This run uses the ASAP7 PDK with modified .lib files. The gates' delay, capacitance and power values were changed, so the results differ from those of the original ASAP7. The other PDK files (.lef, .gds, wire RC) are unchanged.

## config.mk

```make
export PLATFORM = asap7
export DESIGN_NAME = mux_tree_pipe
export DESIGN_NICKNAME = d
export VERILOG_FILES = /design/src/rtl/mux_tree_pipe.sv
export SDC_FILE = /design/constraint.sdc
export NUM_CORES = 1
export LEC_CHECK = 0
export BUFFER_PORTS_ARGS = -buffer_cell BUFx2_ASAP7_75t_R
export CAP_MARGIN = 20
export CORE_ASPECT_RATIO = 0.6
export CORE_MARGIN = 1.2
export CORE_UTILIZATION = 60
export CORNER = TC
export DETAILED_ROUTE_END_ITERATION = 8
export GPL_TIMING_DRIVEN = 0
export PLACE_DENSITY = 0.83
export SLEW_MARGIN = 20
export SYNTH_ARGS = -nofsm -noshare
export SYNTH_HDL_FRONTEND = slang
export SYNTH_SLANG_ARGS = --single-unit
export TC_NLDM_LIB_FILES = /design/modified/asap7sc7p5t_AO_RVT_TT_nldm_211120.lib /design/modified/asap7sc7p5t_INVBUF_RVT_TT_nldm_220122.lib /design/modified/asap7sc7p5t_OA_RVT_TT_nldm_211120.lib /design/modified/asap7sc7p5t_SIMPLE_RVT_TT_nldm_211120.lib /design/modified/asap7sc7p5t_SEQ_RVT_TT_nldm_220123.lib
```

## constraint.sdc

```tcl
# times in ps, capacitances in fF
create_clock -name clk -period 505 [get_ports clk]
set_input_delay 0 -clock clk [delete_from_list [all_inputs] [get_ports clk]]
set_output_delay 0 -clock clk [all_outputs]
set_load 1 [all_outputs]
```

## src/rtl/mux_tree_pipe.sv

```systemverilog
// Pipelined NUM_IN:1 mux, radix-2 tree, one register stage per level.
// Optional MUX_SEL_RANGE_CHECK_EN: flag out-of-range sel on out_err.
// Ports: clk, rst_n (async low); in_data/in_sel/in_valid/in_ready;
//        out_data/out_valid/out_ready/out_err.
module mux_tree_pipe #(
  parameter  int NUM_IN = 64,
  parameter  int DATA_W = 8,
  localparam int SEL_W  = $clog2(NUM_IN)
) (
  input  logic                     clk,
  input  logic                     rst_n,
  input  logic [NUM_IN*DATA_W-1:0] in_data,
  input  logic [SEL_W-1:0]         in_sel,
  input  logic                     in_valid,
  output logic                     in_ready,
  output logic [DATA_W-1:0]        out_data,
  output logic                     out_valid,
  input  logic                     out_ready,
  output logic                     out_err
);

  localparam int PAD  = 1 << SEL_W;
  localparam int STOT = (SEL_W > 1) ? (SEL_W * (SEL_W - 1)) / 2 : 1;

  logic                     en;
  logic [PAD*DATA_W-1:0]    pad_data;
  // All levels' candidates packed: level l starts at PAD - (PAD >> l).
  logic [(PAD-1)*DATA_W-1:0] dq;
  // Remaining sel bits per level, triangular packing.
  logic [STOT-1:0]          sq;
  logic [SEL_W-1:0]         vq;

  assign en        = out_ready || !out_valid;
  assign in_ready  = en;
  assign out_valid = vq[SEL_W-1];
  assign out_data  = dq[(PAD-2)*DATA_W +: DATA_W];

  // Missing channels read as zero.
  always_comb begin
    pad_data = '0;
    pad_data[NUM_IN*DATA_W-1:0] = in_data;
  end

  always_ff @(posedge clk or negedge rst_n) begin
    if (!rst_n) begin
      vq <= '0;
    end else if (en) begin
      vq <= (vq << 1) | SEL_W'(in_valid);
    end
  end

`ifdef MUX_SEL_RANGE_CHECK_EN
  logic [SEL_W-1:0] eq;
  logic             err_in;

  assign err_in  = in_valid &&
                   ({1'b0, in_sel} >= (SEL_W+1)'(NUM_IN));
  assign out_err = eq[SEL_W-1];

  always_ff @(posedge clk or negedge rst_n) begin
    if (!rst_n) begin
      eq <= '0;
    end else if (en) begin
      eq <= (eq << 1) | SEL_W'(err_in);
    end
  end
`else
  assign out_err = 1'b0;
`endif

  if (SEL_W == 1) begin : g_nosel
    logic unused_sq;
    assign sq        = '0;
    assign unused_sq = ^sq;
  end

  for (genvar l = 0; l < SEL_W; l++) begin : g_lvl
    localparam int NC = PAD >> (l + 1);
    localparam int DO = PAD - (PAD >> l);
    localparam int SO = l * (SEL_W - 1) - (l * (l - 1)) / 2;

    logic [2*NC*DATA_W-1:0] d_in;
    logic [NC*DATA_W-1:0]   d_nxt;
    logic                   s_bit;

    if (l == 0) begin : g_first
      assign d_in  = pad_data;
      assign s_bit = in_sel[0];
    end else begin : g_next
      localparam int DP = PAD - (PAD >> (l - 1));
      localparam int SP = (l - 1) * (SEL_W - 1)
                        - ((l - 1) * (l - 2)) / 2;
      assign d_in  = dq[DP*DATA_W +: 2*NC*DATA_W];
      assign s_bit = sq[SP];
    end

    always_comb begin
      d_nxt = '0;
      for (int c = 0; c < NC; c++) begin
        d_nxt[c*DATA_W +: DATA_W] = s_bit
          ? d_in[(2*c+1)*DATA_W +: DATA_W]
          : d_in[(2*c)*DATA_W +: DATA_W];
      end
    end

    always_ff @(posedge clk or negedge rst_n) begin
      if (!rst_n) begin
        dq[DO*DATA_W +: NC*DATA_W] <= '0;
      end else if (en) begin
        dq[DO*DATA_W +: NC*DATA_W] <= d_nxt;
      end
    end

    // Sel bits still needed by later levels ride along.
    if (l < SEL_W - 1) begin : g_sel
      logic [SEL_W-2-l:0] s_nxt;

      if (l == 0) begin : g_s0
        assign s_nxt = in_sel[SEL_W-1:1];
      end else begin : g_sn
        localparam int SP = (l - 1) * (SEL_W - 1)
                          - ((l - 1) * (l - 2)) / 2;
        assign s_nxt = sq[SP+1 +: SEL_W-1-l];
      end

      always_ff @(posedge clk or negedge rst_n) begin
        if (!rst_n) begin
          sq[SO +: SEL_W-1-l] <= '0;
        end else if (en) begin
          sq[SO +: SEL_W-1-l] <= s_nxt;
        end
      end
    end
  end

endmodule

```

## asap7_excerpts/config.mk

```make
# From asap7/config.mk (excerpt)
# A value set with ?= is a default, which the design's own settings replace.
export DONT_USE_CELLS          = *x1p*_ASAP7* *xp*_ASAP7*
export DONT_USE_CELLS          += SDF* ICG*
export PLACE_DENSITY ?= 0.60
export MIN_ROUTING_LAYER       ?= M2
export MIN_CLK_ROUTING_LAYER   ?= M4
export MAX_ROUTING_LAYER       ?= M7
```

## asap7_excerpts/tech.lef

```lef
# From asap7/lef/asap7_tech_1x_201209.lef (excerpt)
LAYER M1
  TYPE ROUTING ;
  DIRECTION VERTICAL ;
  PITCH 0.036 ;
  WIDTH 0.018 ;
END M1
LAYER M2
  TYPE ROUTING ;
  DIRECTION HORIZONTAL ;
  WIDTH 0.018 ;
  PITCH 0.045 0.036 ;
END M2
LAYER M3
  TYPE ROUTING ;
  DIRECTION VERTICAL ;
  PITCH 0.036 ;
  WIDTH 0.018 ;
END M3
LAYER M4
  TYPE ROUTING ;
  DIRECTION HORIZONTAL ;
  PITCH 0.048 ;
  WIDTH 0.024 ;
END M4
LAYER M5
  TYPE ROUTING ;
  DIRECTION VERTICAL ;
  PITCH 0.048 ;
  WIDTH 0.024 ;
END M5
LAYER M6
  TYPE ROUTING ;
  DIRECTION HORIZONTAL ;
  PITCH 0.064 ;
  WIDTH 0.032 ;
END M6
LAYER M7
  TYPE ROUTING ;
  DIRECTION VERTICAL ;
  PITCH 0.064 ;
  WIDTH 0.032 ;
  TYPE ROUTING ;
  DIRECTION VERTICAL ;
END M7
# From asap7/lef/asap7sc7p5t_28_R_1x_220121a.lef (excerpt)
SITE asap7sc7p5t
  CLASS CORE ;
  SIZE 0.054 BY 0.270 ;
END asap7sc7p5t
```

## asap7_excerpts/setRC.tcl

```tcl
# From asap7/setRC.tcl (excerpt)
# kohm/um and fF/um, for estimates until the routed wires are extracted.
set_layer_rc -layer M2 -resistance 4.62311E-02 -capacitance 1.84542E-01
set_layer_rc -layer M3 -resistance 3.63251E-02 -capacitance 1.53955E-01
set_layer_rc -layer M4 -resistance 2.03083E-02 -capacitance 1.89434E-01
set_layer_rc -layer M5 -resistance 1.93005E-02 -capacitance 1.71593E-01
set_layer_rc -layer M6 -resistance 1.18619E-02 -capacitance 1.76146E-01
set_layer_rc -layer M7 -resistance 1.25311E-02 -capacitance 1.47030E-01
set_wire_rc -signal -resistance 3.23151E-02 -capacitance 1.73323E-01
set_wire_rc -clock -resistance 5.13971E-02 -capacitance 1.44549E-01
```

## asap7_excerpts/modified/cells.lib

```liberty
/* Modified .lib (not the original ASAP7 values) */
/* Excerpt of the modified library that the flow read. It holds, for a selection of cell families,
   the type with the most total area after synthesis of the first run. Some cells of the worst setup
   path after synthesis of the first run are included. Some of that path's arcs have their delay
   table, with only the index points near the path's slews and loads. Where several tables fit an
   arc's edges, the slowest sets its delay; tables that set no delay on this path are left out.
   Further tables are examples, with their first few index points only. Units and nominal
   conditions, the same in each file, are given once. Other cells, attributes and tables are
   omitted. */
/* /design/modified/asap7sc7p5t_AO_RVT_TT_nldm_211120.lib (modified) */
library (asap7sc7p5t_AO_RVT_TT_nldm_211120) {
  delay_model : table_lookup;
  capacitive_load_unit (1,ff);
  leakage_power_unit : "1pW";
  time_unit : "1ps";
  voltage_unit : "1V";
  input_threshold_pct_fall : 50;
  input_threshold_pct_rise : 50;
  nom_voltage : 0.7;
  output_threshold_pct_fall : 50;
  output_threshold_pct_rise : 50;
  slew_lower_threshold_pct_fall : 10;
  slew_lower_threshold_pct_rise : 10;
  slew_upper_threshold_pct_fall : 90;
  slew_upper_threshold_pct_rise : 90;
  lu_table_template (delay_template_7x7_x1) {
    variable_1 : input_net_transition;
    variable_2 : total_output_net_capacitance;
  }
  cell (AOI21x1_ASAP7_75t_R) {
    area : 0.11664;
    leakage_power () {
      value : 125.689;
    }
    pin (Y) {
      direction : output;
      function : "(!A1 * !B) + (!A2 * !B)";
      timing () {
        related_pin : "B";
        timing_sense : negative_unate;
        timing_type : combinational;
        when : "(A1 * !A2)";
        cell_rise (delay_template_7x7_x1) {
          index_1 ("20, 40");
          index_2 ("0.36, 0.72");
          values ( \
            "10.7232, 12.2021", \
            "13.8068, 15.7194" \
          );
        }
      }
    }
    pin (A1) {
      direction : input;
      capacitance : 1.1904;
      rise_capacitance : 1.17575;
      fall_capacitance : 1.1904;
    }
    pin (A2) {
      direction : input;
      capacitance : 1.03072;
      rise_capacitance : 1.03072;
      fall_capacitance : 1.02984;
    }
    pin (B) {
      direction : input;
      capacitance : 1.21378;
      rise_capacitance : 1.21378;
      fall_capacitance : 1.21167;
    }
  }
}
/* /design/modified/asap7sc7p5t_INVBUF_RVT_TT_nldm_220122.lib (modified) */
library (asap7sc7p5t_INVBUF_RVT_TT_nldm_211120) {
  lu_table_template (delay_template_7x7_x1) {
    variable_1 : input_net_transition;
    variable_2 : total_output_net_capacitance;
  }
  cell (BUFx2_ASAP7_75t_R) {
    area : 0.0729;
    leakage_power () {
      value : 200.546;
    }
    pin (Y) {
      direction : output;
      function : "A";
    }
    pin (A) {
      direction : input;
      capacitance : 0.523593;
      rise_capacitance : 0.523593;
      fall_capacitance : 0.523545;
    }
  }
  cell (BUFx4f_ASAP7_75t_R) {
    area : 0.11664;
    pin (Y) {
      direction : output;
      function : "A";
      timing () {
        related_pin : "A";
        timing_sense : positive_unate;
        timing_type : combinational;
        cell_fall (delay_template_7x7_x1) {
          index_1 ("10, 20, 40");
          index_2 ("2.88, 5.76");
          values ( \
            "24.7913, 28.5428", \
            "29.3645, 33.2042", \
            "37.3097, 41.3225" \
          );
        }
      }
    }
    pin (A) {
      direction : input;
      capacitance : 0.984106;
      rise_capacitance : 0.984106;
      fall_capacitance : 0.983675;
    }
  }
  cell (INVx1_ASAP7_75t_R) {
    area : 0.04374;
    leakage_power () {
      value : 42.4618;
    }
    pin (Y) {
      direction : output;
      function : "!A";
    }
    pin (A) {
      direction : input;
      capacitance : 0.52074;
      rise_capacitance : 0.52074;
      fall_capacitance : 0.520503;
    }
  }
  cell (INVx3_ASAP7_75t_R) {
    area : 0.0729;
    pin (Y) {
      direction : output;
      function : "!A";
      timing () {
        related_pin : "A";
        timing_sense : negative_unate;
        timing_type : combinational;
        cell_fall (delay_template_7x7_x1) {
          index_1 ("10, 20, 40");
          index_2 ("5.76, 11.52");
          values ( \
            "9.18688, 14.2251", \
            "11.9762, 17.1526", \
            "15.9921, 22.5267" \
          );
        }
      }
    }
    pin (A) {
      direction : input;
      capacitance : 1.48416;
      rise_capacitance : 1.48322;
      fall_capacitance : 1.48416;
    }
  }
}
/* /design/modified/asap7sc7p5t_OA_RVT_TT_nldm_211120.lib (modified) */
library (asap7sc7p5t_OA_RVT_TT_nldm_211120) {
  lu_table_template (delay_template_7x7_x1) {
    variable_1 : input_net_transition;
    variable_2 : total_output_net_capacitance;
  }
  power_lut_template (power_template_7x7_x1) {
    variable_1 : input_transition_time;
    variable_2 : total_output_net_capacitance;
  }
  cell (OA211x2_ASAP7_75t_R) {
    area : 0.11664;
    leakage_power () {
      value : 139.432;
    }
    pin (Y) {
      direction : output;
      function : "(A1 * B * C) + (A2 * B * C)";
      timing () {
        related_pin : "B";
        timing_sense : positive_unate;
        timing_type : combinational;
        when : "(A1 * A2 * C)";
        cell_fall (delay_template_7x7_x1) {
          index_1 ("20, 40");
          index_2 ("1.44, 2.88");
          values ( \
            "58.9996, 64.9137", \
            "70.1599, 75.9958" \
          );
        }
      }
      internal_power () {
        related_pin : "C";
        when : "(!A1 * A2 * B)";
        rise_power (power_template_7x7_x1) {
          index_1 ("5, 10, 20");
          index_2 ("1.44, 2.88, 5.76");
          values ( \
            "0.286448, 0.295857, 0.307879", \
            "0.283448, 0.293069, 0.305916", \
            "0.281311, 0.290194, 0.302269" \
          );
        }
      }
    }
    pin (A1) {
      direction : input;
      capacitance : 0.522258;
      rise_capacitance : 0.516942;
      fall_capacitance : 0.522258;
    }
    pin (A2) {
      direction : input;
      capacitance : 0.553092;
      rise_capacitance : 0.552817;
      fall_capacitance : 0.553092;
    }
    pin (B) {
      direction : input;
      capacitance : 0.421379;
      rise_capacitance : 0.421379;
      fall_capacitance : 0.414677;
    }
    pin (C) {
      direction : input;
      capacitance : 0.432766;
      rise_capacitance : 0.432766;
      fall_capacitance : 0.423566;
    }
  }
}
/* /design/modified/asap7sc7p5t_SIMPLE_RVT_TT_nldm_211120.lib (modified) */
library (asap7sc7p5t_SIMPLE_RVT_TT_nldm_211120) {
  lu_table_template (delay_template_7x7_x1) {
    variable_1 : input_net_transition;
    variable_2 : total_output_net_capacitance;
  }
  power_lut_template (power_template_7x7_x1) {
    variable_1 : input_transition_time;
    variable_2 : total_output_net_capacitance;
  }
  cell (AND2x2_ASAP7_75t_R) {
    area : 0.08748;
    leakage_power () {
      value : 187.233;
    }
    pin (Y) {
      direction : output;
      function : "(A * B)";
      timing () {
        related_pin : "A";
        timing_sense : positive_unate;
        timing_type : combinational;
        cell_rise (delay_template_7x7_x1) {
          index_1 ("5, 10");
          index_2 ("1.44, 2.88, 5.76");
          values ( \
            "17.6594, 20.9158, 26.5735", \
            "18.7602, 22.0068, 27.6863" \
          );
        }
      }
    }
    pin (A) {
      direction : input;
      capacitance : 0.536492;
      rise_capacitance : 0.536492;
      fall_capacitance : 0.521814;
    }
    pin (B) {
      direction : input;
      capacitance : 0.584217;
      rise_capacitance : 0.583888;
      fall_capacitance : 0.584217;
    }
  }
  cell (NAND2x1_ASAP7_75t_R) {
    area : 0.08748;
    leakage_power () {
      value : 91.2355;
    }
    pin (Y) {
      direction : output;
      function : "(!A) + (!B)";
      timing () {
        related_pin : "A";
        timing_sense : negative_unate;
        timing_type : combinational;
        cell_rise (delay_template_7x7_x1) {
          index_1 ("5, 10, 20");
          index_2 ("0.72, 1.44");
          values ( \
            "8.71676, 11.2067", \
            "10.1577, 12.7294", \
            "13.2306, 15.7538" \
          );
        }
      }
      internal_power () {
        related_pin : "B";
        rise_power (power_template_7x7_x1) {
          index_1 ("5, 10, 20");
          index_2 ("0.72, 1.44, 2.88");
          values ( \
            "0.279209, 0.290316, 0.299311", \
            "0.268224, 0.276926, 0.286992", \
            "0.257358, 0.263979, 0.274009" \
          );
        }
      }
    }
    pin (A) {
      direction : input;
      capacitance : 0.970379;
      rise_capacitance : 0.970379;
      fall_capacitance : 0.934892;
    }
    pin (B) {
      direction : input;
      capacitance : 0.970524;
      rise_capacitance : 0.969066;
      fall_capacitance : 0.970524;
    }
  }
  cell (NOR2x1_ASAP7_75t_R) {
    area : 0.08748;
    leakage_power () {
      value : 100.117;
    }
    pin (Y) {
      direction : output;
      function : "(!A * !B)";
    }
    pin (A) {
      direction : input;
      capacitance : 0.981333;
      rise_capacitance : 0.944468;
      fall_capacitance : 0.981333;
    }
    pin (B) {
      direction : input;
      capacitance : 0.996836;
      rise_capacitance : 0.996836;
      fall_capacitance : 0.994416;
    }
  }
  cell (NOR2x2_ASAP7_75t_R) {
    area : 0.1458;
    pin (Y) {
      direction : output;
      function : "(!A * !B)";
      timing () {
        related_pin : "A";
        timing_sense : negative_unate;
        timing_type : combinational;
        cell_rise (delay_template_7x7_x1) {
          index_1 ("40, 80, 160");
          index_2 ("2.88, 5.76");
          values ( \
            "24.0522, 32.0908", \
            "30.3623, 40.4198", \
            "37.9829, 51.5269" \
          );
        }
      }
    }
    pin (A) {
      direction : input;
      capacitance : 1.89217;
      rise_capacitance : 1.82539;
      fall_capacitance : 1.89217;
    }
    pin (B) {
      direction : input;
      capacitance : 2.00981;
      rise_capacitance : 2.00981;
      fall_capacitance : 2.00265;
    }
  }
  cell (TIEHIx1_ASAP7_75t_R) {
    area : 0.04374;
    leakage_power () {
      value : 1.11358;
    }
    pin (H) {
      direction : output;
      function : "1";
    }
  }
}
/* /design/modified/asap7sc7p5t_SEQ_RVT_TT_nldm_220123.lib (modified) */
library (asap7sc7p5t_SEQ_RVT_TT_nldm_220123) {
  lu_table_template (delay_template_7x7) {
    variable_1 : input_net_transition;
    variable_2 : total_output_net_capacitance;
  }
  power_lut_template (passive_power_template_7x1) {
    variable_1 : input_transition_time;
  }
  cell (DFFASRHQNx1_ASAP7_75t_R) {
    area : 0.37908;
    leakage_power () {
      value : 363.579;
    }
    pin (QN) {
      direction : output;
      function : "IQN";
      timing () {
        related_pin : "CLK";
        timing_sense : non_unate;
        timing_type : rising_edge;
        cell_fall (delay_template_7x7) {
          index_1 ("5, 10");
          index_2 ("1.44, 2.88, 5.76");
          values ( \
            "74.9916, 86.7088, 104.032", \
            "77.2167, 88.9396, 106.263" \
          );
        }
      }
    }
    pin (CLK) {
      direction : input;
      capacitance : 0.439754;
      rise_capacitance : 0.439754;
      fall_capacitance : 0.438041;
      internal_power () {
        when : "(!D * !RESETN * !SETN * !QN)";
        rise_power (passive_power_template_7x1) {
          index_1 ("5, 10, 20");
          values ( \
            "0.451254, 0.446343, 0.438095" \
          );
        }
      }
    }
    pin (D) {
      direction : input;
      capacitance : 0.533595;
      rise_capacitance : 0.533595;
      fall_capacitance : 0.530817;
    }
    pin (RESETN) {
      direction : input;
      capacitance : 0.7028;
      rise_capacitance : 0.7028;
      fall_capacitance : 0.700458;
    }
    pin (SETN) {
      direction : input;
      capacitance : 1.02548;
      rise_capacitance : 1.02338;
      fall_capacitance : 1.02548;
    }
    ff (IQN,IQNN) {
      clear : "!SETN";
      clocked_on : "CLK";
      next_state : "!D";
      preset : "!RESETN";
    }
  }
}
```

# results with the modified .lib
# ---- The excerpt's cells in the synthesized netlist of the first run
# lib_cell n total_area_um2
set synth_cell_usage {}
lappend synth_cell_usage {DFFASRHQNx1 525 199.017}
lappend synth_cell_usage {OA211x2 504 58.787}
lappend synth_cell_usage {NAND2x1 506 44.265}
lappend synth_cell_usage {AOI21x1 270 31.493}
lappend synth_cell_usage {INVx1 633 27.687}
lappend synth_cell_usage {BUFx2 160 11.664}
lappend synth_cell_usage {AND2x2 14 1.225}
lappend synth_cell_usage {BUFx4f 7 0.816}
lappend synth_cell_usage {NOR2x1 5 0.437}
lappend synth_cell_usage {NOR2x2 1 0.146}
lappend synth_cell_usage {INVx3 1 0.073}
lappend synth_cell_usage {TIEHIx1 1 0.044}
lappend synth_cell_usage {{other types (5)} 317 27.833}
lappend synth_cell_usage {total 2944 403.487}

# ---- Worst setup path after synthesis of the first run, arc by arc
# No wires, ideal clock.
dict set report synth_launch {
  path_type {register to register}
  launch_clk_at_ps 0.0
}
# lib_cell pins edges in_slew_ps fanout output_load_fF cell_delay_ps
set synth_arcs {}
lappend synth_arcs {DFFASRHQNx1 {CLK to QN} {rise to fall} 0.0 2 2.41 80.7}
lappend synth_arcs {NOR2x2 {A to Y} {fall to rise} 44.9 6 4.10 28.3}
lappend synth_arcs {INVx3 {A to Y} {rise to fall} 32.4 10 7.73 16.5}
lappend synth_arcs {BUFx4f {A to Y} {fall to fall} 19.4 10 5.42 32.5}
lappend synth_arcs {BUFx2 {A to Y} {fall to fall} 17.7 10 4.15 36.2}
lappend synth_arcs {OA211x2 {B to Y} {fall to fall} 23.7 1 1.21 60.1}
lappend synth_arcs {AOI21x1 {B to Y} {fall to rise} 21.8 1 0.53 11.7}
dict set report synth_capture {
  t_arrival_ps 266.1
  t_required_ps 473.7
  slack_ps 207.6
}

# results with the modified .lib
==> run_results.csv, run 1 <==
group,metric,value,unit
routing,first_pass_iters,7,
timing,setup_slack,35.5,ps
synth,yosys_warnings,1,
synth,syn_area,403,um^2
timing,whs,-0.686,ps
routing,wl_per_cell,2.85,um
synth,yosys.area.top_type,"DFFASRHQNx1",
placed_design,place.gp.congestion,0.586,
routing,drt-initial-drc-count,1755,
timing,worst_clock_skew,13.6,ps
clock_tree,cts_sinks,525,
cells_and_area,area_growth,53.3,%
setup_path,slowest_delay,89,ps
floorplan,die_y,22.5,um
floorplan,start_util,61.2,%
synth,synth_cell_type_count,17,
clock_tree,clock_latency,131,ps
timing,slew_viol_final,0,
setup_path,rr_worst_depth,8,
placed_design,place_ws,149,ps
global_route,track_usage,16.8,%
synth,ys_ff_latch,525,
clock_tree,root_buffer,"BUFx8",
worst_hold_path,worstHoldPathType,"in2reg",
routing,drt-m2-wl,3.95,mm
timing,setup_tns,0,ps
setup_path,worst-setup-path-type,"reg2out",
floorplan,dieArea,807,um^2
floorplan,pin_count,533,
power_and_ir_drop,p_per_area,12000,mW/mm^2
global_route,grt_pass1_wl,17.5,mm
worst_hold_path,holdPathStages,7,
run_status,status,"finished with violations",
cells_and_area,n_fill_cell,1327,
placed_design,portBuffers,530,
routing,via_count,46812,
global_route,grt_pass1_vias,33256,
cells_and_area,drive_above_1_share,53.7,%
power_and_ir_drop,ir_drop,5.98,mV
clock_tree,cts_tree,"done",
synth,synthCells,2944,
timing,setup_violations,0,
cells_and_area,multi_input_area,159,um^2
synth,synthTopCellsByArea,"DFFASRHQNx1, OA211x2, NAND2x1",
cells_and_area,final_util,93.9,%
floorplan,coreArea,659,um^2
setup_path,worst_setup_path_start_kind,"flip-flop",
flow_run,drv_cap,0,
power_and_ir_drop,p_leak,543,nW
synth,synth_top_cell_area_share,49.3,%
timing,maxSlewHeadroom,49.4,%
routing,wl_m4,3.74,mm
setup_path,reg2reg_slack,77,ps
routing,wl,17.3,mm
global_route,grt_max_degree,76,
routing,dr_wl_m3,8.26,mm
synth,yosys.cell_count.top_type,"INVx1",
routing,vias_per_cell,7.72,
clock_tree,cts.htree.levels,1,
clock_tree,clkTransAtPathRegs,25,ps
setup_path,cp_data_arrival_time,469,ps
cells_and_area,register_area,199,um^2
routing,drc,0,
timing,worst_pin_slew,162,ps
setup_path,required,505,ps
placed_design,dp_hpwl,7.15,mm
clock_tree,max-clock-path-buffers,3,
synth,ys_top_cells_by_count,"INVx1, DFFASRHQNx1, NAND2x1",
clock_tree,cts_buffers,25,
run_status,violations,"hold timing",
placed_design,dpl.cell_count,4190,
synth,ys_async_sr_fraction,100,%
setup_path,cpMaxStageDelayCell,"DFFASRHQNx1",
global_route,grt_overflow,0,
cells_and_area,antenna_cells,0,
timing,grt_setup_unrepaired,"false",
timing,hold_violations,1,
cells_and_area,nNetsFinal,6389,
timing,max_freq,2130,MHz
floorplan,rows,73,
timing,period_share,93.0,%
setup_path,path_cells,"NOR2x2 -> INVx3 -> BUFx4f -> BUFx4f -> BUFx3 -> BUFx2",
timing,min_period,469,ps
setup_path,cpMostUsedCell,"BUFx4f",
cells_and_area,layout.cells.non_filler,6067,
setup_path,crit_path_end_kind,"output pin",
synth,yosysSeqAreaShare,49.3,%
setup_path,worstPathMaxFanout,10,
routing,ant_nets,0,
synth,synth-main-ff-cell,"DFFASRHQNx1",
synth,syn_area_per_cell,0.137,um^2
floorplan,die_w,35.9,um
==> sequential cells by signal, summed over array words and instances, names as in the netlist <==
| signal | cells |
|---|---|
| out_data | 8 |
| vq | 6 |
| g_lvl.g_sel.s_nxt | 10 |
| g_lvl.d_in | 496 |
| g_lvl.s_bit | 5 |
==> what timing repair did <==
item	CTS	global route
hold buffers	850	983
endpoints found under the setup margin	0	0
endpoints found under the hold margin	479	270
setup buffers	0	0
==> layout make-up <==
class	count	area share [%]
Buffer	229	2.91
Clock buffer	33	1.51
Clock inverter	11	0.179
Inverter	634	4.49
Multi-Input combinational cell	1554	25.6
Sequential cell	525	32.2
Tap cell	183	0.862
Tie cell	526	3.72
Timing Repair Buffer	2372	28.5
==> metal layers <==
layer | vias to the layer above | global-route usage, % | share of wire [%]
M1 | 14834 | - | -
M2 | 22718 | 40.1 | 23
M3 | 7920 | 33.4 | 48
M4 | 1290 | 5.05 | 22
M5 | 42 | 4.22 | 7.4
M6 | 8 | 0 | 0.087
M7 | - | 0 | 0.075
==> power breakdown <==
| part | internal [W] | leakage [nW] | switching [W] |
|---|---|---|---|
| Combinational | 0.00169 | 401 | 0.00129 |
| Clock | 0.000508 | 22.3 | 0.000429 |
| Sequential | 0.00315 | 119 | 0.000364 |
| Total | 0.00535 | 543 | 0.00209 |
==> cells by family after synthesis <==
family                 synth area share (%)
AOI/OAI and AO/OA                      27.9
buffers and inverters                  11.3
DFF                                    49.3
other                                0.0217
and+or+nand+nor                        11.4
==> metrics by stage <==
| stage | total power (W) | hold WS (ps) | cell area (um^2) |
|---|---|---|---|
| 2_1_floorplan | 0.00535 | -27.3 | 426 |
| 6_report | 0.00743 | -0.686 | 619 |
| 3_3_place_gp | 0.00576 | 25.9 | 470 |
| 3_5_place_dp | 0.00575 | 13.0 | 474 |
| 4_1_cts | 0.00688 | -84.9 | 547 |
| 5_1_grt | 0.00750 | -0.903 | 619 |
==> final timing paths <==
| path | startpoint | end |
|---|---|---|
| setup / recovery | vq[5] | in_ready |
| hold reg to reg | vq[1] | vq[2] |
| max in group asynchronous | rst_n | g_lvl[1].d_in[158] |
| hold / removal | in_data[222] | g_lvl[1].d_in[110] |
| min in group asynchronous | rst_n | g_lvl[1].d_in[37] |
| setup reg to reg | vq[5] | g_lvl[1].d_in[54] |
==> cells in the final DEF (no fill, tap or decap), drive strengths merged <==
cell type  netlist  layout
INV            634     644
AND2            14      14
NAND2          506     506
OA211          504     504
TIEHI            1     525
OAI21            1       1
NOR2             6       6
BUF            229    2634
DFFASRHQN      525     525
CKINVDC          0       1
AO21           253     253
TIELO            1       1
AOI21          270     270
==> worst max-delay path: cells and delay by family, from the launching register on <==
family / cells / cell delay (ps)
buffers and inverters: 5 / 211
DFF: 1 / 89
and+or+nand+nor: 1 / 33
No activity file was read; power rests on OpenSTA's default activity.
==> inputs of run 2 (changes only) <==
--- a/config.mk
+++ b/config.mk
@@ -7,7 +7,6 @@
 export LEC_CHECK = 0
 export BUFFER_PORTS_ARGS = -buffer_cell BUFx2_ASAP7_75t_R
 export CAP_MARGIN = 20
-export CORE_ASPECT_RATIO = 0.6
 export CORE_MARGIN = 1.2
 export CORE_UTILIZATION = 60
 export CORNER = TC
# results with the modified .lib
==> run 2 against run 1 <==
Effect of this change: the flow still finishes with violations (hold timing); clock power up 20%; via count up 1.8%; first-iteration DRC count up 0.23%; highest routed layer unchanged; critical path type unchanged; clock skew up 2.0 ps.
==> run_results.csv, run 2 (same netlist as run 1, synthesis figures left out) <==
group,metric,value,unit
run_status,status,"finished with violations",
run_status,violations,"hold timing",
power_and_ir_drop,swShare,28.0,%
floorplan,dieArea,803,um^2
clock_tree,cts_tree,"done",
routing,dr_wl_m3,9.02,mm
routing,via_count,47660,
setup_path,cpMostUsedCell,"BUFx4f",
global_route,grt_overflow,0,
setup_path,worst_setup_path_start_kind,"flip-flop",
setup_path,cp_top_family,"buffers and inverters",
clock_tree,clkTransAtPathRegs,35,ps
routing,wl_per_cell,2.92,um
timing,whs,-45.6,ps
clock_tree,max-clock-path-buffers,3,
setup_path,startpoint,"vq[5]",
placed_design,place.gp.congestion,0.586,
routing,ant_nets,0,
setup_path,reg2reg_slack,64,ps
setup_path,worstPathMaxFanout,10,
timing,maxSlewHeadroom,54.5,%
power_and_ir_drop,p_leak,555,nW
setup_path,cpMaxStageDelayCell,"DFFASRHQNx1",
routing,wl_m4,3.48,mm
setup_path,cp_data_arrival_time,481,ps
timing,hold_violations,15,
cells_and_area,drive_above_1_share,54.3,%
setup_path,cp.depth,6,
clock_tree,root_buffer,"BUFx8",
routing,drc,0,
global_route,track_usage,16.9,%
clock_tree,cts.htree.levels,1,
cells_and_area,final_cell_mix,"BUFx2, INVx1, DFFASRHQNx1, TIEHIx1, NAND2x1",
setup_path,slowest_delay,94,ps
floorplan,pin_count,533,
timing,setup_slack,23.9,ps
setup_path,r2r-end,"g_lvl[1].d_in[97]",
placed_design,dp_hpwl,7.00,mm
placed_design,portBuffers,530,
flow_run,drv_cap,0,
clock_tree,cts_sinks,525,
timing,worst_pin_slew,146,ps
worst_hold_path,worstHoldPathType,"in2reg",
timing,min_period,481,ps
timing,period_share,95.3,%
setup_path,path_cells,"NOR2x2 -> INVx3 -> BUFx4f -> BUFx4f -> BUFx3 -> BUFx2",
setup_path,path_buf_inv,5,
global_route,grt_pass1_vias,33640,
timing,setup_violations,0,
timing,max_freq,2080,MHz
clock_tree,cts_buffers,28,
cells_and_area,nNetsFinal,6449,
power_and_ir_drop,cell_internal_pwr,0.00550,W
floorplan,die_w,28.3,um
floorplan,start_util,60.8,%
power_and_ir_drop,p_per_area,12200,mW/mm^2
cells_and_area,final_util,94.5,%
power_and_ir_drop,clock_power_share,14.6,%
routing,vias_per_cell,7.70,
setup_path,rr_worst_depth,8,
timing,worst_clock_skew,15.6,ps
clock_tree,clock_latency,136,ps
routing,wl,18.1,mm
cells_and_area,largest_reg_flops,496,
routing,drt-m2-wl,3.88,mm
setup_path,worst-setup-path-type,"reg2out",
global_route,grt_pass1_wl,17.8,mm
timing,slew_viol_final,0,
floorplan,rows,95,
cells_and_area,area_growth,55.3,%
power_and_ir_drop,ir_drop,6.16,mV
setup_path,required,505,ps
floorplan,coreArea,663,um^2
global_route,grt_max_degree,71,
power_and_ir_drop,seqPwrFrac,46.1,%
power_and_ir_drop,combPwrFrac,39.3,%
cells_and_area,final_common_cell,"BUFx2",
floorplan,die_y,28.3,um
power_and_ir_drop,p_switching,0.00215,W
setup_path,r2r_start,"vq[5]",
timing,grt_setup_unrepaired,"false",
setup_path,crit_path_end_kind,"output pin",
routing,drt-initial-drc-count,1759,
setup_path,crit_end,"in_ready",
cells_and_area,antenna_cells,0,
routing,first_pass_iters,5,
placed_design,place_ws,150,ps
run 2: cell count changes in the layout (fill, tap and decap cells not counted):
cell        previous run  this run
BUFx8                  9        10
INVx4                  4         3
INVx1                636       635
BUFx24                 9         7
BUFx2               2520      2579
BUFx16f               24        32
INVx5                  3         1
CKINVDCx10             0         1
BUFx10                 3         4
run 2: repair_timing:
| item | in CTS | in global routing |
|---|---|---|
| setup endpoints to repair | 0 | 0 |
| endpoints found under the hold margin | 602 | 270 |
| setup buffers | 0 | 0 |
| hold buffers | 860 | 1032 |
run 2: area by class of cell:
| class | instances | area, um^2 |
|---|---|---|
| clock buffer | 43 | 12.3 |
| buffer | 229 | 18.0 |
| multi-input combinational | 1554 | 159 |
| inverter | 634 | 27.8 |
| tie | 526 | 23.0 |
| sequential | 525 | 199 |
| clock inverter | 8 | 1.12 |
| tap | 238 | 6.94 |
| timing repair buffer | 2429 | 180 |
| fill | 1252 | 36.8 |
run 2: worst min-delay path, delay by kind of cell:
family / cells / cell delay, ps
buf+inv: 3 / 69
compound gates: 2 / 41
simple gates: 1 / 9
run 2: layer usage:
| metal | GRT usage [%] | vias up | share of wire, % |
|---|---|---|---|
| M2 | 38.3 | 23246 | 22 |
| M4 | 3.87 | 1448 | 19 |
| M6 | 0 | 22 | 0.14 |
| M5 | 4.81 | 56 | 8.9 |
| M1 | - | 14958 | - |
| M7 | 0 | - | 0.22 |
| M3 | 36.1 | 7930 | 50 |
run 2: how the worst min path moves through the flow:
stage            startpoint                       to  slack [ps]  cells past startpoint
2_1_floorplan         rst_n         g_lvl[1].d_in[0]         -27                      0
3_3_place_gp      in_sel[3]  g_lvl[1].g_sel.s_nxt[1]          24                      2
3_5_place_dp          rst_n        g_lvl[1].d_in[29]          13                      1
4_1_cts        in_data[115]        g_lvl[1].d_in[59]         -89                      4
5_1_grt         in_data[72]        g_lvl[1].d_in[32]         -46                      6
6_report        in_data[72]        g_lvl[1].d_in[32]         -46                      6
run 2: through the flow:
| stage | hold slack, ps | instance area (um^2) | TNS, ps | power (W) | std cells |
|---|---|---|---|---|---|
| floorplan | -27.3 | 426 | 0 | 0.00535 | 3468 |
| global placement | 23.7 | 472 | -319534 | 0.00575 | 4236 |
| detailed placement | 12.8 | 475 | 0 | 0.00574 | 4243 |
| CTS | -89.2 | 551 | 0 | 0.00705 | 5154 |
| global route | -45.7 | 627 | 0 | 0.00770 | 6186 |
| finish | -45.6 | 627 | 0 | 0.00765 | 6186 |
run 2: power groups by stage:
stage	clock [W]	sequential [W]	combinational, W
detailed placement	0	0.00352	0.00221
global placement	0	0.00357	0.00218
floorplan	0	0.00348	0.00187
global route	0.00113	0.00353	0.00304
finish	0.00112	0.00353	0.00301
CTS	0.00108	0.00346	0.00251
==> inputs of run 3 (changes only) <==
--- a/config.mk
+++ b/config.mk
@@ -8,11 +8,11 @@
 export BUFFER_PORTS_ARGS = -buffer_cell BUFx2_ASAP7_75t_R
 export CAP_MARGIN = 20
 export CORE_MARGIN = 1.2
-export CORE_UTILIZATION = 60
+export CORE_UTILIZATION = 58
 export CORNER = TC
 export DETAILED_ROUTE_END_ITERATION = 8
 export GPL_TIMING_DRIVEN = 0
-export PLACE_DENSITY = 0.83
+export PLACE_DENSITY = 0.81
 export SLEW_MARGIN = 20
 export SYNTH_ARGS = -nofsm -noshare
 export SYNTH_HDL_FRONTEND = slang
==> constraint.sdc (replaced) <==
# times in ps, capacitances in fF
create_clock -name clk -period 500 [get_ports clk]
set_input_delay 0 -clock clk [delete_from_list [all_inputs] [get_ports clk]]
set_output_delay 0 -clock clk [all_outputs]
set_load 1 [all_outputs]
# results with the modified .lib
==> run 3 against run 2 <==
Effect of this change: the flow still finishes with violations (hold timing); via count down 3.5%; setup slack worse by 8.2 ps; sequential share of layout area down 0.060 points; core utilization down 3.3 points; sequential power about the same.
==> run_results.csv, run 3 (same netlist as run 1, synthesis figures left out) <==
group,metric,value,unit
setup_path,required,500,ps
cells_and_area,final_cell_mix,"BUFx2, INVx1, DFFASRHQNx1, TIEHIx1, NAND2x1",
setup_path,cpMaxStageDelayCell,"DFFASRHQNx1",
setup_path,worst_setup_path_start_kind,"flip-flop",
routing,ant_nets,0,
setup_path,slowest_delay,94,ps
clock_tree,cts_buffers,28,
floorplan,pin_count,533,
timing,worst_clock_skew,17.7,ps
setup_path,cp_top_family,"buffers and inverters",
floorplan,die_w,28.8,um
power_and_ir_drop,cell_internal_pwr,0.00554,W
routing,wl_per_cell,2.68,um
setup_path,worst-setup-path-type,"reg2out",
setup_path,cp_data_arrival_time,484,ps
floorplan,coreArea,689,um^2
power_and_ir_drop,p_leak,557,nW
clock_tree,postCtsSetupBuffers,0,
floorplan,dieArea,828,um^2
global_route,grt_pass1_wl,17.2,mm
cells_and_area,nNetsFinal,6460,
clock_tree,root_buffer,"BUFx8",
clock_tree,cts_sinks,525,
global_route,grt_overflow,0,
floorplan,rows,97,
cells_and_area,area_growth,55.6,%
cells_and_area,n_fill_cell,1790,
power_and_ir_drop,combPwrFrac,39.1,%
cells_and_area,antenna_cells,0,
routing,drt-initial-drc-count,1451,
global_route,track_usage,15.8,%
routing,vias_per_cell,7.41,
routing,first_pass_iters,6,
clock_tree,cts.htree.levels,1,
cells_and_area,drive_above_1_share,54.4,%
timing,slew_viol_final,0,
timing,period_share,96.9,%
routing,wl,16.6,mm
cells_and_area,largest_reg_flops,496,
routing,drc,0,
power_and_ir_drop,p_per_area,12100,mW/mm^2
routing,via_count,45988,
clock_tree,clkTransAtPathRegs,25,ps
power_and_ir_drop,ir_drop,6.19,mV
timing,hold_violations,19,
placed_design,dp_hpwl,7.00,mm
worst_hold_path,worstHoldPathType,"in2reg",
clock_tree,cts_tree,"done",
floorplan,die_y,28.8,um
global_route,grt_max_degree,76,
flow_run,drv_cap,0,
setup_path,crit_path_end_kind,"output pin",
timing,whs,-41.3,ps
timing,setup_violations,0,
timing,maxSlewHeadroom,56.2,%
timing,setup_tns,0,ps
clock_tree,clock_latency,137,ps
timing,setup_slack,15.7,ps
placed_design,portBuffers,530,
timing,max_freq,2060,MHz
run_status,violations,"hold timing",
setup_path,worstPathMaxFanout,10,
clock_tree,max-clock-path-buffers,3,
power_and_ir_drop,p_switching,0.00207,W
global_route,grt_pass1_vias,33280,
timing,min_period,484,ps
power_and_ir_drop,swShare,27.2,%
power_and_ir_drop,power,0.00761,W
power_and_ir_drop,seqPwrFrac,46.5,%
setup_path,path_cells,"NOR2x2 -> INVx3 -> BUFx4f -> BUFx4f -> BUFx3 -> BUFx2",
setup_path,cpMostUsedCell,"BUFx4f",
setup_path,startpoint,"vq[5]",
worst_hold_path,hp-start,"in_data[127]",
cells_and_area,final_common_cell,"BUFx2",
power_and_ir_drop,clock_power_share,14.4,%
setup_path,path_buf_inv,5,
placed_design,place_ws,147,ps
timing,worst_pin_slew,140,ps
placed_design,place.gp.congestion,0.574,
setup_path,r2r_start,"vq[5]",
timing,grt_setup_unrepaired,"false",
run_status,status,"finished with violations",
floorplan,start_util,58.6,%
[run 3: cell count changes in the layout (fill, tap and decap cells not counted), sizes merged]
| cell | before | now |
|---|---|---|
| BUF | 2701 | 2711 |
| INV | 640 | 642 |
[run 3: routing by layer]
layer	GRT usage, %	routed length [um]
M7	0	6
M6	0	9
M5	4.55	1400
M4	3.94	2850
M3	33.4	8500
M2	35.9	3890
[run 3: worst paths after layout]
path	end	slack, ps	cells after the start
max	in_ready	16	6
min	g_lvl[1].d_in[63]	-41	6
max reg2reg	g_lvl[1].d_in[155]	62	8
min reg2reg	vq[2]	65	1
max in group asynchronous	g_lvl[1].d_in[87]	209	10
min in group asynchronous	g_lvl[1].d_in[229]	4	7
[run 3: repair_timing]
action,CTS,global route
hold buffers,865,1035
setup endpoints to repair,0,0
endpoints found under the hold margin,558,282
[run 3: area by class of cell]
class	count	area (um^2)	share of cell area (%)
inverters	634	27.8	4.42
plain buffers	229	18.0	2.87
tie cells	526	23.0	3.66
multi-input cells	1554	159	25.3
clock inverters	10	1.37	0.218
repair buffers	2440	181	28.9
well taps	243	7.09	1.13
flip-flops and latches	525	199	31.7
clock buffers	42	11.8	1.88
[run 3: through the flow]
stage | instance area [um^2] | utilization, % | std cells
6_report | 628 | 91.2 | 6203
5_1_grt | 628 | 91.2 | 6203
4_1_cts | 552 | 80.2 | 5166
3_5_place_dp | 476 | 69.1 | 4249
3_3_place_gp | 472 | 68.5 | 4241
2_1_floorplan | 426 | - | 3468
[run 3: worst reg2reg max path, delay by kind of cell, from the launching register on]
family,cells,stage delay (ps)
buffers and inverters,5,195
AO/OA/AOI/OAI,2,89
AND/OR/NAND/NOR,1,34
flip-flops,1,97
[run 3: power by group through the flow]
stage	combinational, W	clock (W)	sequential [W]
5_1_grt	0.00303	0.00111	0.00355
2_1_floorplan	0.00189	0	0.00351
4_1_cts	0.00254	0.00107	0.00350
6_report	0.00297	0.00109	0.00354
3_5_place_dp	0.00224	0	0.00356
3_3_place_gp	0.00221	0	0.00360
